<file path="config.mk">
export PLATFORM = ihp-sg13g2
export DESIGN_NAME = bist_controller_flat
export DESIGN_NICKNAME = d
export VERILOG_FILES = /design/src/rtl/bist_controller_if.sv /design/src/rtl/bist_controller.sv /design/src/flat_wrapper.sv
export SDC_FILE = /design/constraint.sdc
export NUM_CORES = 1
export LEC_CHECK = 0
export BUFFER_PORTS_ARGS = -buffer_cell sg13g2_buf_4
export CAP_MARGIN = 5
export CORE_UTILIZATION = 54
export CTS_CLUSTER_SIZE = 6
export DETAILED_ROUTE_END_ITERATION = 8
export GPL_ROUTABILITY_DRIVEN = 0
export PLACE_DENSITY_LB_ADDON = 0.3
export SLEW_MARGIN = 20
export SYNTH_ARGS = -nofsm -noshare
export SYNTH_HDL_FRONTEND = slang
export SYNTH_SLANG_ARGS = --single-unit
</file>
<file path="constraint.sdc">
create_clock -name clk -period 1.3 [get_ports clk]
set_input_delay 0.26 -clock clk [delete_from_list [all_inputs] [get_ports clk]]
set_output_delay 0.26 -clock clk [all_outputs]
set_load 0.01 [all_outputs]
</file>
<file path="src/rtl/bist_controller_if.sv">
// Handshake and result bundle between the BIST sequencer and its host/chain.
interface bist_controller_if #(
    parameter int SIG_W = 5,
    parameter int CNT_W = 16
);
    logic             start;
    logic             learn;
    logic             abort;
    logic [SIG_W-1:0] signature;
    logic             chain_clr;
    logic             chain_en;
    logic             busy;
    logic             done;
    logic             pass;
    logic [SIG_W-1:0] golden;
    logic [SIG_W-1:0] sig_cap;
    logic [CNT_W-1:0] cycle_cnt;

    // Host / chain side: issues requests and supplies the MISR signature.
    modport master (
        output start, learn, abort, signature,
        input  chain_clr, chain_en, busy, done, pass, golden, sig_cap, cycle_cnt
    );

    // Controller side.
    modport slave (
        input  start, learn, abort, signature,
        output chain_clr, chain_en, busy, done, pass, golden, sig_cap, cycle_cnt
    );
endinterface

</file>
<file path="src/rtl/bist_controller.sv">
// Sequencer for the LFSR -> adder4 -> MISR BIST chain: clears the chain,
// enables it for TEST_CYCLES clocks, captures the signature, then either
// checks it against the golden register or learns it as the new golden.
module bist_controller #(
    parameter int               TEST_CYCLES    = 64,
    parameter int               CNT_W          = 16,
    parameter int               SIG_W          = 5,
    parameter logic [SIG_W-1:0] GOLDEN_DEFAULT = 5'h16
) (
    input  logic               clk,
    input  logic               rst,
    bist_controller_if.slave   bus
);

    typedef enum logic [1:0] {
        S_IDLE  = 2'd0,
        S_CLEAR = 2'd1,
        S_RUN   = 2'd2,
        S_EVAL  = 2'd3
    } state_t;

    localparam logic [CNT_W-1:0] LAST_CNT = CNT_W'(TEST_CYCLES - 1);

    state_t           r_state;
    state_t           w_next_state;
    logic             w_chain_clr;
    logic             w_chain_en;
    logic             w_busy;

    logic             r_learn;
    logic             r_done;
    logic             r_pass;
    logic [SIG_W-1:0] r_golden;
    logic [SIG_W-1:0] r_sig_cap;
    logic [CNT_W-1:0] r_cycle_cnt;

    // State register.
    always_ff @(posedge clk or negedge rst) begin
        if (!rst) begin
            r_state <= S_IDLE;
        end else begin
            r_state <= w_next_state;
        end
    end

    // Next-state logic and chain controls decoded purely from the current state.
    always_comb begin
        w_next_state = r_state;
        w_chain_clr  = 1'b0;
        w_chain_en   = 1'b0;
        w_busy       = 1'b1;
        case (r_state)
            S_IDLE: begin
                w_busy = 1'b0;
                if (bus.start) begin
                    w_next_state = S_CLEAR;
                end
            end
            S_CLEAR: begin
                w_chain_clr  = 1'b1;
                w_next_state = bus.abort ? S_IDLE : S_RUN;
            end
            S_RUN: begin
                w_chain_en = 1'b1;
                if (bus.abort) begin
                    w_next_state = S_IDLE;
                end else if (r_cycle_cnt == LAST_CNT) begin
                    w_next_state = S_EVAL;
                end
            end
            S_EVAL: begin
                w_next_state = S_IDLE;
            end
            default: begin
                w_next_state = S_IDLE;
            end
        endcase
    end

    // Run bookkeeping: learn latch, cycle counter, capture, verdict and golden.
    always_ff @(posedge clk or negedge rst) begin
        if (!rst) begin
            r_learn     <= 1'b0;
            r_done      <= 1'b0;
            r_pass      <= 1'b0;
            r_golden    <= GOLDEN_DEFAULT;
            r_sig_cap   <= '0;
            r_cycle_cnt <= '0;
        end else begin
            r_done <= 1'b0;
            case (r_state)
                S_IDLE: begin
                    if (bus.start) begin
                        r_learn <= bus.learn;
                        r_pass  <= 1'b0;
                    end
                end
                S_CLEAR: begin
                    r_cycle_cnt <= '0;
                    if (bus.abort) begin
                        r_pass <= 1'b0;
                    end
                end
                S_RUN: begin
                    // The aborting cycle still had the chain enabled, so it is counted.
                    r_cycle_cnt <= r_cycle_cnt + 1'b1;
                    if (bus.abort) begin
                        r_pass <= 1'b0;
                    end
                end
                S_EVAL: begin
                    if (bus.abort) begin
                        r_pass <= 1'b0;
                    end else begin
                        r_sig_cap <= bus.signature;
                        r_done    <= 1'b1;
                        if (r_learn) begin
                            r_golden <= bus.signature;
                            r_pass   <= 1'b1;
                        end else begin
                            r_pass   <= (bus.signature == r_golden);
                        end
                    end
                end
                default: begin
                    r_done <= 1'b0;
                end
            endcase
        end
    end

    assign bus.chain_clr = w_chain_clr;
    assign bus.chain_en  = w_chain_en;
    assign bus.busy      = w_busy;
    assign bus.done      = r_done;
    assign bus.pass      = r_pass;
    assign bus.golden    = r_golden;
    assign bus.sig_cap   = r_sig_cap;
    assign bus.cycle_cnt = r_cycle_cnt;

endmodule

</file>
<file path="src/flat_wrapper.sv">
// flat-port wrapper written by rule: the top's interface ports become plain ports
module bist_controller_flat 
#(
    parameter int               TEST_CYCLES    = 64,
    parameter int               CNT_W          = 16,
    parameter int               SIG_W          = 5,
    parameter logic [SIG_W-1:0] GOLDEN_DEFAULT = 5'h16
)
  (clk, rst, bus_start, bus_learn, bus_abort, bus_signature, bus_chain_clr, bus_chain_en, bus_busy, bus_done, bus_pass, bus_golden, bus_sig_cap, bus_cycle_cnt);
  bist_controller_if #(.SIG_W(SIG_W), .CNT_W(CNT_W)) bus_i ();
  input  logic clk;
  input  logic rst;
  input wire logic [$bits(bus_i.start)-1:0] bus_start;
  input wire logic [$bits(bus_i.learn)-1:0] bus_learn;
  input wire logic [$bits(bus_i.abort)-1:0] bus_abort;
  input wire logic [$bits(bus_i.signature)-1:0] bus_signature;
  output wire logic [$bits(bus_i.chain_clr)-1:0] bus_chain_clr;
  output wire logic [$bits(bus_i.chain_en)-1:0] bus_chain_en;
  output wire logic [$bits(bus_i.busy)-1:0] bus_busy;
  output wire logic [$bits(bus_i.done)-1:0] bus_done;
  output wire logic [$bits(bus_i.pass)-1:0] bus_pass;
  output wire logic [$bits(bus_i.golden)-1:0] bus_golden;
  output wire logic [$bits(bus_i.sig_cap)-1:0] bus_sig_cap;
  output wire logic [$bits(bus_i.cycle_cnt)-1:0] bus_cycle_cnt;
  assign bus_i.start = bus_start;
  assign bus_i.learn = bus_learn;
  assign bus_i.abort = bus_abort;
  assign bus_i.signature = bus_signature;
  assign bus_chain_clr = bus_i.chain_clr;
  assign bus_chain_en = bus_i.chain_en;
  assign bus_busy = bus_i.busy;
  assign bus_done = bus_i.done;
  assign bus_pass = bus_i.pass;
  assign bus_golden = bus_i.golden;
  assign bus_sig_cap = bus_i.sig_cap;
  assign bus_cycle_cnt = bus_i.cycle_cnt;
  bist_controller #(.TEST_CYCLES(TEST_CYCLES), .CNT_W(CNT_W), .SIG_W(SIG_W), .GOLDEN_DEFAULT(GOLDEN_DEFAULT)) u_core (.clk(clk), .rst(rst), .bus(bus_i));
endmodule
</file>
; ---- Word-level counts from Yosys, hierarchy flattened
; Index checks and enable logic that the tools add are counted.
[word_totals]
reg_bits = 31
word_cells = 41
[classes]
add_sub_neg = 1
reduce_logical = 8
eq_ne = 8
mux = 16
n_bitwise = 1
[ops]
columns = operator, count
row1 = 16-bit case mux with 2 select lines, 1
row2 = "16-bit by 1-bit adder with 16-bit output, second input constant", 1
row3 = "16-bit by 6-bit == test with 1-bit output, second input constant", 1
row4 = 1-bit two-way mux, 9
row5 = 2-bit two-way mux, 4
row6 = 2-bit case mux with 4 select lines, 1
row7 = 2-bit AND reduction, 4
row8 = 5-bit == test, 1
row9 = "2-bit == test, second input constant", 2
row10 = "3-bit by 2-bit != test with 1-bit output, second input constant", 1
row11 = 1-bit case mux with 3 select lines, 1
row12 = 3-bit AND reduction, 1
row13 = "2-bit by 1-bit == test with 1-bit output, second input constant", 1
row14 = 2-bit logical NOT, 1
row15 = "2-bit by 1-bit != test with 1-bit output, second input constant", 1
row16 = "2-bit != test, second input constant", 1
row17 = 2-bit nonzero test, 1
row18 = 2-bit OR reduction, 1
row19 = 1-bit inverter, 1

; ---- Logic depth before layout (Yosys ltp)
; Gate-level depths: netlist of run 1.
[depth]
word_depth = 4
mapped_depth = 6
mapped_depth_nobuf = 5

; ---- Least setup slack after synthesis of run 1
; No wires, ideal clock.
[synth_path]
kind = reg-to-reg
start = register u_core.r_cycle_cnt[1] (netlist: u_core.bus.cycle_cnt[1])
end = register u_core.r_cycle_cnt[12] (netlist: u_core.bus.cycle_cnt[12])
path_slack_ns = 0.282
arrival_time_ns = 0.892
required_ns = 1.174
synth_period_minus_slack_ns = 1.018
n_path_buf = 1
path_stages_with_launch = 6
setup_ns = 0.126
cell_sequence = dfrbpq_1 -> nand4_1 -> buf_4 -> nor4_2 -> a21o_1 -> o21ai_1
[synth_between]
elab_chain_len = 2
[synth_rtl]
columns = element, line
row1 = start: declaration, bist_controller.sv:35  ; logic [CNT_W-1:0] r_cycle_cnt;
row2 = start signal: assignment, bist_controller.sv:106  ; r_cycle_cnt <= r_cycle_cnt + 1'b1;
row3 = 16-bit by 1-bit adder with 16-bit output, bist_controller.sv:106
row4 = 16-bit case mux with 2 select lines, bist_controller.sv:91  ; case (r_state)
; Every way passes these cells.
; A chain may end at the register's enable or synchronous reset.

; ---- Worst setup path after layout of run 1
[layout_path]
start = register u_core.r_state[1]
end = register u_core.r_cycle_cnt[2] (netlist: u_core.bus.cycle_cnt[2])
[layout_between]
elab_chain_len = 2
word_cells_on_any_way = 4
cone_classes = eq/ne (2) / mux (1) / reduce/logical (1)
[layout_rtl]
columns = element, line
row1 = start: declaration, bist_controller.sv:24  ; state_t r_state;
row2 = start signal: assignment, bist_controller.sv:42  ; r_state <= w_next_state;
row3 = 2-bit == test or 2-bit by 1-bit == test with 1-bit output (tied branches), bist_controller.sv:91
row4 = 16-bit case mux with 2 select lines or 2-bit nonzero test (tied branches), --
; Parallel ways exist; a longest one is shown, timed or not.

==> impl_metrics.yaml, run 1 <==
hold_path:
  hp-class: "input port to flop"
  hold_end: "u_core.r_state[1]$_DFFE_PN0P_"
  hold_path_depth: 2
  holdCritStartpoint: "bus_abort"
clocking:
  clockBufferDepth: 2
  cts_sinks: 31
  cts_tree: "done"
  cts_htree_levels: 3
  clock_latency_ns: 0.22
  clock-root-buffer: "buf_4"
  cts_setup_buffers: 0
  cts.clk_slew.worst_paths_ns: 0.04
  cts_made_buffers: 9
pwr:
  p_leak_nw: 125
  p_clk_frac: 0.182
  seqPwrFrac: 0.619
  comb_power_share: 0.199
  switching_share: 0.207
  power.internal_mw: 2.06
  p_switching_mw: 0.536
  peakVddDrop_mv: 5.87
  powerDensity_mw_per_mm2: 672
layout:
  multi_input_area_mm2: 0.00140
  n_antenna_cell: 0
  syn2layout_area_growth_pct: 25.0
  design_area_mm2: 0.00386
  drive_gt1_frac: 0.243
  num-nets-final: 258
  n_fill_cell: 240
  seqCellArea_mm2: 0.00152
  final_util: 0.713
placement:
  port_buffers: 40
  place_ws_ns: 0.154
  dp_hpwl_um: 4730
  placed_area_mm2: 0.00372
drt:
  routed_wirelength_um: 6100
  drc: 0
  wl_per_cell_um: 24.7
  viasPerCell: 6.34
  antenna_left: 0
  drtPass1Iterations: 4
  vias: 1566
  drtIter0Drc: 142
yosys:
  yosysWarnings: 1
  syn_area_per_cell_um2: 16.5
  yosysTopAreaCellShare: 0.492
  syn_nets: 197
  synth_flop_cell: "dfrbpq_1"
  synth_most_common_cell: "dfrbpq_1"
  synth_area_mm2: 0.00309
  ys_top_cells_by_count: "31 x dfrbpq_1, 15 x inv_1, 14 x nand2_1, 14 x nand3_1, 14 x o21ai_1"
  ys_seq_area_frac: 0.492
  yosysTopAreaCell: "dfrbpq_1"
  ys_ff_latch: 31
  syn_inst: 187
  synth_cell_types: 33
  synthTopCellsByArea: "dfrbpq_1 49%, mux2_1 5.9%, nand3_1 4.1%"
sta:
  maxSlewHeadroom: 0.885
  rsz0062_at_grt: "false"
  worst_pin_slew_ns: 0.289
  fin_crit_ns: 1.18
  slew_violations: 0
  holdWs_ns: 0.190
  finalHoldViolations: 0
  fin_skew_ns: 0.00445
  fin_crit_sh: 0.906
  setup_ws_ns: 0.122
  fin_tns_setup_ns: 0
  drv_fanout: 0
  timing.fmax_ghz: 0.849
  setup_viol: 0
critical_path:
  reg2reg_to: "u_core.bus.cycle_cnt[2]$_DFFE_PN0P_"
  cp_cell_sequence: "buf_1, buf_2, buf_1, nand3_1, nor2_1, a21oi_1, o21ai_1"
  r2r-start: "u_core.r_state[1]$_DFFE_PN0P_"
  critPathMostFrequentCell: "buf_1"
  worstSetupEndpointType: "flop"
  worstRegToRegCells: 7
  cp.required_ns: 1.38
  critPathMaxStageDelay_ns: 0.23
  crit_fanout: 8
  crit_arrival_ns: 1.26
  startpoint_type: "flop"
  r2r_slack_ns: 0.12
  setup.worst_path.class: "flop to flop"
  slowest_stage: "dfrbpq_1"
global_routing:
  grt_max_degree: 9
  grt_first_pass_wirelength_um: 9990
  track_usage: 0.0735
  grt_pass1_vias: 1592
  gr-total-overflow: 0
  antenna_found_initial: 0
die:
  num_io_pins: 41
  die_area_mm2: 0.0122
  std_cell_rows: 19
  die_h_um: 111
  start_util: 0.571
  die_width_um: 111
  core_mm2: 0.00541
  tapCellCount: 0
status:
  status: "finished, final reports clean"
job:
  maxCapViolations: 0
-- registers in the layout, indices dropped and copies added, names as in the netlist --
register              cells
u_core.bus.golden         5
u_core.bus.cycle_cnt     16
u_core.r_learn            1
u_core.bus.sig_cap        5
u_core.bus.pass           1
u_core.bus.done           1
u_core.r_state            2
-- per-layer routing --
layer | wire length (µm) | vias up | GRT usage
Metal2 | 3230 | 704 | 0.194
Metal5 | 0 | - | 0
Metal1 | - | 814 | -
Metal4 | 243 | 0 | 0.00353
Metal3 | 2620 | 48 | 0.108
-- layout make-up --
type,count,share of cell area
clock buffers,9,0.0338
clock inverters,1,0.00141
inverters,15,0.0211
multi-input cells,132,0.362
flip-flops and latches,31,0.393
repair buffers,59,0.188
-- critical path: cells and delay by family, from the launching register on --
kind,cells,cell delay [ns]
compound gates,2,0.15
buf+inv,3,0.48
flops,1,0.23
simple gates,2,0.17
-- per-stage QoR --
stage	power (mW)	instances
after global routing	2.71	247
after detailed placement	2.14	237
after global placement	2.11	237
final	2.59	247
after CTS	2.61	247
after floorplan	1.83	187
-- power by group through the flow --
| stage | clock network (mW) | logic, mW | registers (mW) |
|---|---|---|---|
| 2_1_floorplan | 0 | 0.215 | 1.62 |
| 3_3_place_gp | 0 | 0.503 | 1.61 |
| 3_5_place_dp | 0 | 0.515 | 1.62 |
| 4_1_cts | 0.479 | 0.523 | 1.61 |
| 5_1_grt | 0.525 | 0.562 | 1.62 |
| 6_report | 0.472 | 0.515 | 1.61 |
-- worst max path at each step --
| stage | from | to | slack (ns) | cells after the start |
|---|---|---|---|---|
| 3_3_place_gp | u_core.r_state[1]$_DFFE_PN0P_ | u_core.bus.cycle_cnt[2]$_DFFE_PN0P_ | 0.20 | 7 |
| 5_1_grt | u_core.bus.cycle_cnt[1]$_DFFE_PN0P_ | u_core.bus.cycle_cnt[15]$_DFFE_PN0P_ | 0.02 | 5 |
| 6_report | u_core.r_state[1]$_DFFE_PN0P_ | u_core.bus.cycle_cnt[2]$_DFFE_PN0P_ | 0.12 | 7 |
| 2_1_floorplan | u_core.bus.cycle_cnt[1]$_DFFE_PN0P_ | u_core.bus.cycle_cnt[12]$_DFFE_PN0P_ | 0.28 | 5 |
| 4_1_cts | u_core.r_state[0]$_DFFE_PN0P_ | bus_chain_clr | 0.12 | 4 |
| 3_5_place_dp | u_core.bus.cycle_cnt[1]$_DFFE_PN0P_ | u_core.bus.cycle_cnt[15]$_DFFE_PN0P_ | 0.15 | 5 |
-- logic make-up after synthesis --
family	Yosys count	synth area share
compound gates	35	0.113
simple gates	80	0.248
buf+inv	24	0.0558
mux	10	0.0588
xor+xnor	7	0.0329
flops	31	0.492
-- repair_timing --
| action | CTS | global route |
|---|---|---|
| setup endpoints to repair | 0 | 1 |
| hold buffers | 0 | 0 |
| resized for setup | 0 | 1 |
-- layout by cell type, fill, tap and decap left out, types with 6 or more instances in the layout --
| cell type | netlist | routed |
|---|---|---|
| inv_1 | 15 | 16 |
| nand3_1 | 14 | 14 |
| nor2_1 | 12 | 12 |
| a21oi_1 | 10 | 10 |
| nand2_1 | 14 | 14 |
| o21ai_1 | 14 | 14 |
| a22oi_1 | 7 | 7 |
| buf_4 | 1 | 49 |
| mux2_1 | 10 | 10 |
| nor4_1 | 9 | 9 |
| nand4_1 | 6 | 6 |
| dfrbpq_1 | 31 | 31 |
| buf_1 | 6 | 14 |
No activity file was read; power rests on OpenSTA's default activity.
==> run 2, diff against run 1 <==
HOLD_SLACK_MARGIN = 0.05   (was unset)
MAX_ROUTING_LAYER = Metal4   (was unset)
clock period = 1.1 ns   (was 1.3 ns; I/O delays follow)
==> run 2 against run 1 <==
  * Critical path depth down 3
  * Wire length is 2.8% higher
  * Core utilization up 2.3 points
  * Die area unchanged
  * Power grew 19%
  * Non-clock buffer count rose by 12
  * Global-route usage grew 3.5 points
  * Clock skew barely moved
==> impl_metrics.yaml, run 2 (synthesized netlist as in run 1, its figures left out) <==
status:
  status: "finished, final reports clean"
placement:
  port_buffers: 40
  placed_area_mm2: 0.00381
  place_ws_ns: 0.0597
  dp_hpwl_um: 4840
clocking:
  cts_tree: "done"
  cts_htree_levels: 3
  clock-root-buffer: "buf_4"
  cts_made_buffers: 9
  clock_latency_ns: 0.22
  cts_hold_buf: 0
  clockBufferDepth: 2
  cts_sinks: 31
  cts.clk_slew.worst_paths_ns: 0.04
layout:
  final_cell_mix: "50 x buf_4, 30 x dfrbpq_1, 26 x buf_1"
  drive_gt1_frac: 0.247
  largest_reg_flops: 16
  final_util: 0.737
  num-nets-final: 270
  design_area_mm2: 0.00399
  n_antenna_cell: 0
  syn2layout_area_growth_pct: 29.1
  layout_commonest_cell: "buf_4"
drt:
  antenna_left: 0
  drtPass1Iterations: 4
  drtIter0Drc: 185
  routed_wirelength_um: 6270
  viasPerCell: 6.33
  vias: 1639
  drc: 0
  wl_per_cell_um: 24.2
sta:
  fin_tns_setup_ns: 0
  finalHoldViolations: 0
  worst_pin_slew_ns: 0.269
  fin_skew_ns: 0.00454
  fin_crit_ns: 1.02
  maxSlewHeadroom: 0.893
  fin_crit_sh: 0.929
  drv_fanout: 0
  setup_ws_ns: 0.0779
  timing.fmax_ghz: 0.978
  holdWs_ns: 0.154
  slew_violations: 0
  setup_viol: 0
global_routing:
  grt_pass1_vias: 1638
  gr-total-overflow: 0
  track_usage: 0.108
  grt_first_pass_wirelength_um: 10500
  antenna_found_initial: 0
  grt_max_degree: 9
die:
  die_area_mm2: 0.0122
  die_h_um: 111
  die_width_um: 111
  core_mm2: 0.00541
  tapCellCount: 0
  start_util: 0.571
  num_io_pins: 41
  std_cell_rows: 19
critical_path:
  worstRegToRegCells: 6
  slowest_stage: "dfrbpq_2"
  crit_fanout: 8
  startpoint_type: "flop"
  crit_family: "buffers and inverters"
  cp_cell_sequence: "buf_4, nand2b_2, inv_2, buf_4"
  worstSetupEndpointType: "output port"
  crit_buf_inv: 3
  critPathMaxStageDelay_ns: 0.21
  setup.worst_path.class: "flop to output port"
  cp.depth: 4
  critPathMostFrequentCell: "buf_4"
  cp.required_ns: 0.88
  crit_arrival_ns: 0.80
job:
  maxCapViolations: 0
hold_path:
  hold_path_depth: 2
  hp-class: "input port to flop"
pwr:
  peakVddDrop_mv: 7.73
  powerDensity_mw_per_mm2: 774
  p_leak_nw: 115
[run 2: area by class of cell]
class                      instances  area, µm²
clock buffer                       9        131
clock inverter                     1       5.44
fill                             250       1420
inverter                          15       83.5
multi-input combinational        132       1410
sequential                        31       1520
timing repair buffer              71        835
[run 2: worst paths after layout]
| path | start | end | slack, ns |
|---|---|---|---|
| worst max-delay path | u_core.r_state[1]$_DFFE_PN0P_ | bus_chain_clr | 0.08 |
| worst min-delay path | bus_signature[4] | u_core.bus.golden[4]$_DFFE_PN1P_ | 0.15 |
| worst max register to register | u_core.bus.cycle_cnt[0]$_DFFE_PN0P_ | u_core.bus.cycle_cnt[11]$_DFFE_PN0P_ | 0.10 |
| worst min register to register | u_core.bus.sig_cap[2]$_DFFE_PN0P_ | u_core.bus.sig_cap[2]$_DFFE_PN0P_ | 0.32 |
| max in group asynchronous | rst | u_core.bus.cycle_cnt[0]$_DFFE_PN0P_ | 0.59 |
| min in group asynchronous | rst | u_core.bus.golden[4]$_DFFE_PN1P_ | 0.20 |
[run 2: worst reg2reg max path, delay by kind of cell, from the launching register on]
family                 cells  stage delay (ns)
buffers and inverters      2             0.28
flip-flops                 1             0.19
AND/OR/NAND/NOR            2             0.22
AO/OA/AOI/OAI              2             0.18
[run 2: report_power, final]
group | internal [mW] | switching (mW)
registers | 1.79 | 0.0910
logic | 0.358 | 0.284
clock network | 0.301 | 0.260
[run 2: through the flow]
stage	cells	power [mW]
floorplan	187	2.17
global placement	249	2.51
CTS	259	3.11
finish	259	3.08
global route	259	3.24
detailed placement	249	2.53
[run 2: what timing repair did]
action                     4_1_cts  5_1_grt
gates resized for setup          4        5
setup endpoints to repair        1        7
setup buffers                    0        0
pin swaps                        0        0
[run 2: metal layers]
layer   track usage  routed length, µm  vias up
Metal1            -                  -      841
Metal2        0.214               3290      741
Metal3        0.110               2680       57
Metal4            0                300        0
Metal5            -                  0        -
==> run 3, diff against run 2 <==
CORE_MARGIN = 25   (was unset)
==> run 3 against run 2 <==
  * Global-route usage is 2.7 points lower
  * Via count is 1.7% higher
  * Clock skew is 0.00051 ns lower
  * Critical path depth stayed put
==> impl_metrics.yaml, run 3 (synthesized netlist as in run 1, its figures left out) <==
drt:
  drc: 0
  wl_per_cell_um: 24.9
  drtIter0Drc: 176
  routed_wirelength_um: 6540
  drtPass1Iterations: 4
  viasPerCell: 6.34
  antenna_left: 0
  vias: 1667
placement:
  dp_hpwl_um: 5240
  port_buffers: 40
  dp_cells: 253
pwr:
  seqPwrFrac: 0.609
  p_clk_frac: 0.182
  p_leak_nw: 114
  p_switching_mw: 0.641
  power_mw: 3.09
  power.internal_mw: 2.45
  switching_share: 0.207
  comb_power_share: 0.209
  peakVddDrop_mv: 8.24
  powerDensity_mw_per_mm2: 767
layout:
  syn2layout_area_growth_pct: 30.4
  num-nets-final: 274
  largest_reg_flops: 16
  final_cell_mix: "50 x buf_4, 29 x dfrbpq_1, 28 x buf_1"
  drive_gt1_frac: 0.255
  n_antenna_cell: 0
  stdcell_count: 263
  layout_commonest_cell: "buf_4"
die:
  tapCellCount: 0
  std_cell_rows: 19
  die_area_mm2: 0.0158
  start_util: 0.574
  die_h_um: 126
  num_io_pins: 41
  core_mm2: 0.00538
  die_width_um: 126
critical_path:
  cp_cell_sequence: "buf_8, nand2b_1, inv_2, buf_4"
  slowest_stage: "dfrbpq_1"
  setup.worst_path.class: "flop to output port"
  crit_arrival_ns: 0.83
  startpoint_type: "flop"
  cp.required_ns: 0.88
  crit_fanout: 5
  worstSetupEndpointType: "output port"
  critPathMaxStageDelay_ns: 0.25
clocking:
  cts_tree: "done"
  cts_hold_buf: 0
  clockBufferDepth: 2
  clock_latency_ns: 0.22
  cts_made_buffers: 9
  cts.clk_slew.worst_paths_ns: 0.04
  clock-root-buffer: "buf_4"
  cts_htree_levels: 3
  cts_sinks: 31
  cts_setup_buffers: 0
sta:
  maxSlewHeadroom: 0.888
  fin_crit_sh: 0.951
  timing.fmax_ghz: 0.956
  worst_pin_slew_ns: 0.280
  setup_viol: 0
  finalHoldViolations: 0
  fin_skew_ns: 0.00403
  drv_fanout: 0
  slew_violations: 0
  fin_crit_ns: 1.05
status:
  status: "finished, final reports clean"
global_routing:
  antenna_found_initial: 0
  grt_pass1_vias: 1605
  gr-total-overflow: 0
  track_usage: 0.0816
  grt_max_degree: 9
  grt_first_pass_wirelength_um: 10300
job:
  maxCapViolations: 0
hold_path:
  hp-class: "input port to flop"
-- run 3: cell type report --
class,instances,area (µm²)
timing repair buffer,75,867
clock inverter,1,5.44
sequential,31,1520
clock buffer,9,131
multi-input combinational,132,1420
fill,231,1350
inverter,15,83.5
-- run 3: power by group through the flow --
stage	Sequential, mW	Clock [mW]	Combinational, mW
2_1_floorplan	1.91	0	0.254
3_3_place_gp	1.89	0	0.630
3_5_place_dp	1.90	0	0.650
4_1_cts	1.88	0.574	0.657
5_1_grt	1.90	0.624	0.710
6_report	1.88	0.562	0.647
-- run 3: metrics by stage --
step | instance area [µm²] | utilization | setup slack, ns | hold slack (ns) | TNS [ns]
4_1_cts | 3980 | 0.741 | 0.0205 | 0.150 | 0
5_1_grt | 4030 | 0.749 | -0.00138 | 0.138 | -0.00138
6_report | 4030 | 0.749 | 0.0538 | 0.157 | 0
2_1_floorplan | 3090 | - | 0.0821 | 0.273 | 0
3_5_place_dp | 3840 | 0.714 | 0.0921 | 0.315 | 0
3_3_place_gp | 3830 | 0.713 | 0.127 | 0.312 | 0
-- run 3: repair_timing --
item                       CTS  global route
cloned                       0             0
resized for setup            2             7
setup endpoints to repair    1             3
pin swaps                    0             1
-- run 3: path summary, 6_finish.rpt --
path / from / to / slack [ns] / depth (start not counted)
setup / recovery: u_core.r_state[0]$_DFFE_PN0P_ / bus_chain_clr / 0.05 / 4
hold / removal: bus_signature[2] / u_core.bus.golden[2]$_DFFE_PN1P_ / 0.16 / 2
setup reg to reg: u_core.bus.cycle_cnt[0]$_DFFE_PN0P_ / u_core.bus.cycle_cnt[15]$_DFFE_PN0P_ / 0.10 / 5
hold reg to reg: u_core.bus.sig_cap[3]$_DFFE_PN0P_ / u_core.bus.sig_cap[3]$_DFFE_PN0P_ / 0.32 / 1
max in group asynchronous: rst / u_core.bus.cycle_cnt[12]$_DFFE_PN0P_ / 0.51 / 4
min in group asynchronous: rst / u_core.bus.sig_cap[4]$_DFFE_PN0P_ / 0.20 / 1
-- run 3: layer usage --
metal	routed length (µm)	up-vias	global-route usage
Metal3	2800	64	0.0857
Metal5	0	-	-
Metal4	247	0	0
Metal1	-	843	-
Metal2	3490	760	0.158
-- run 3: worst max-delay path: cells and delay by family (launching register included) --
kind	cells	cell delay, ns
buf+inv	3	0.27
flops	1	0.25
simple gates	1	0.09
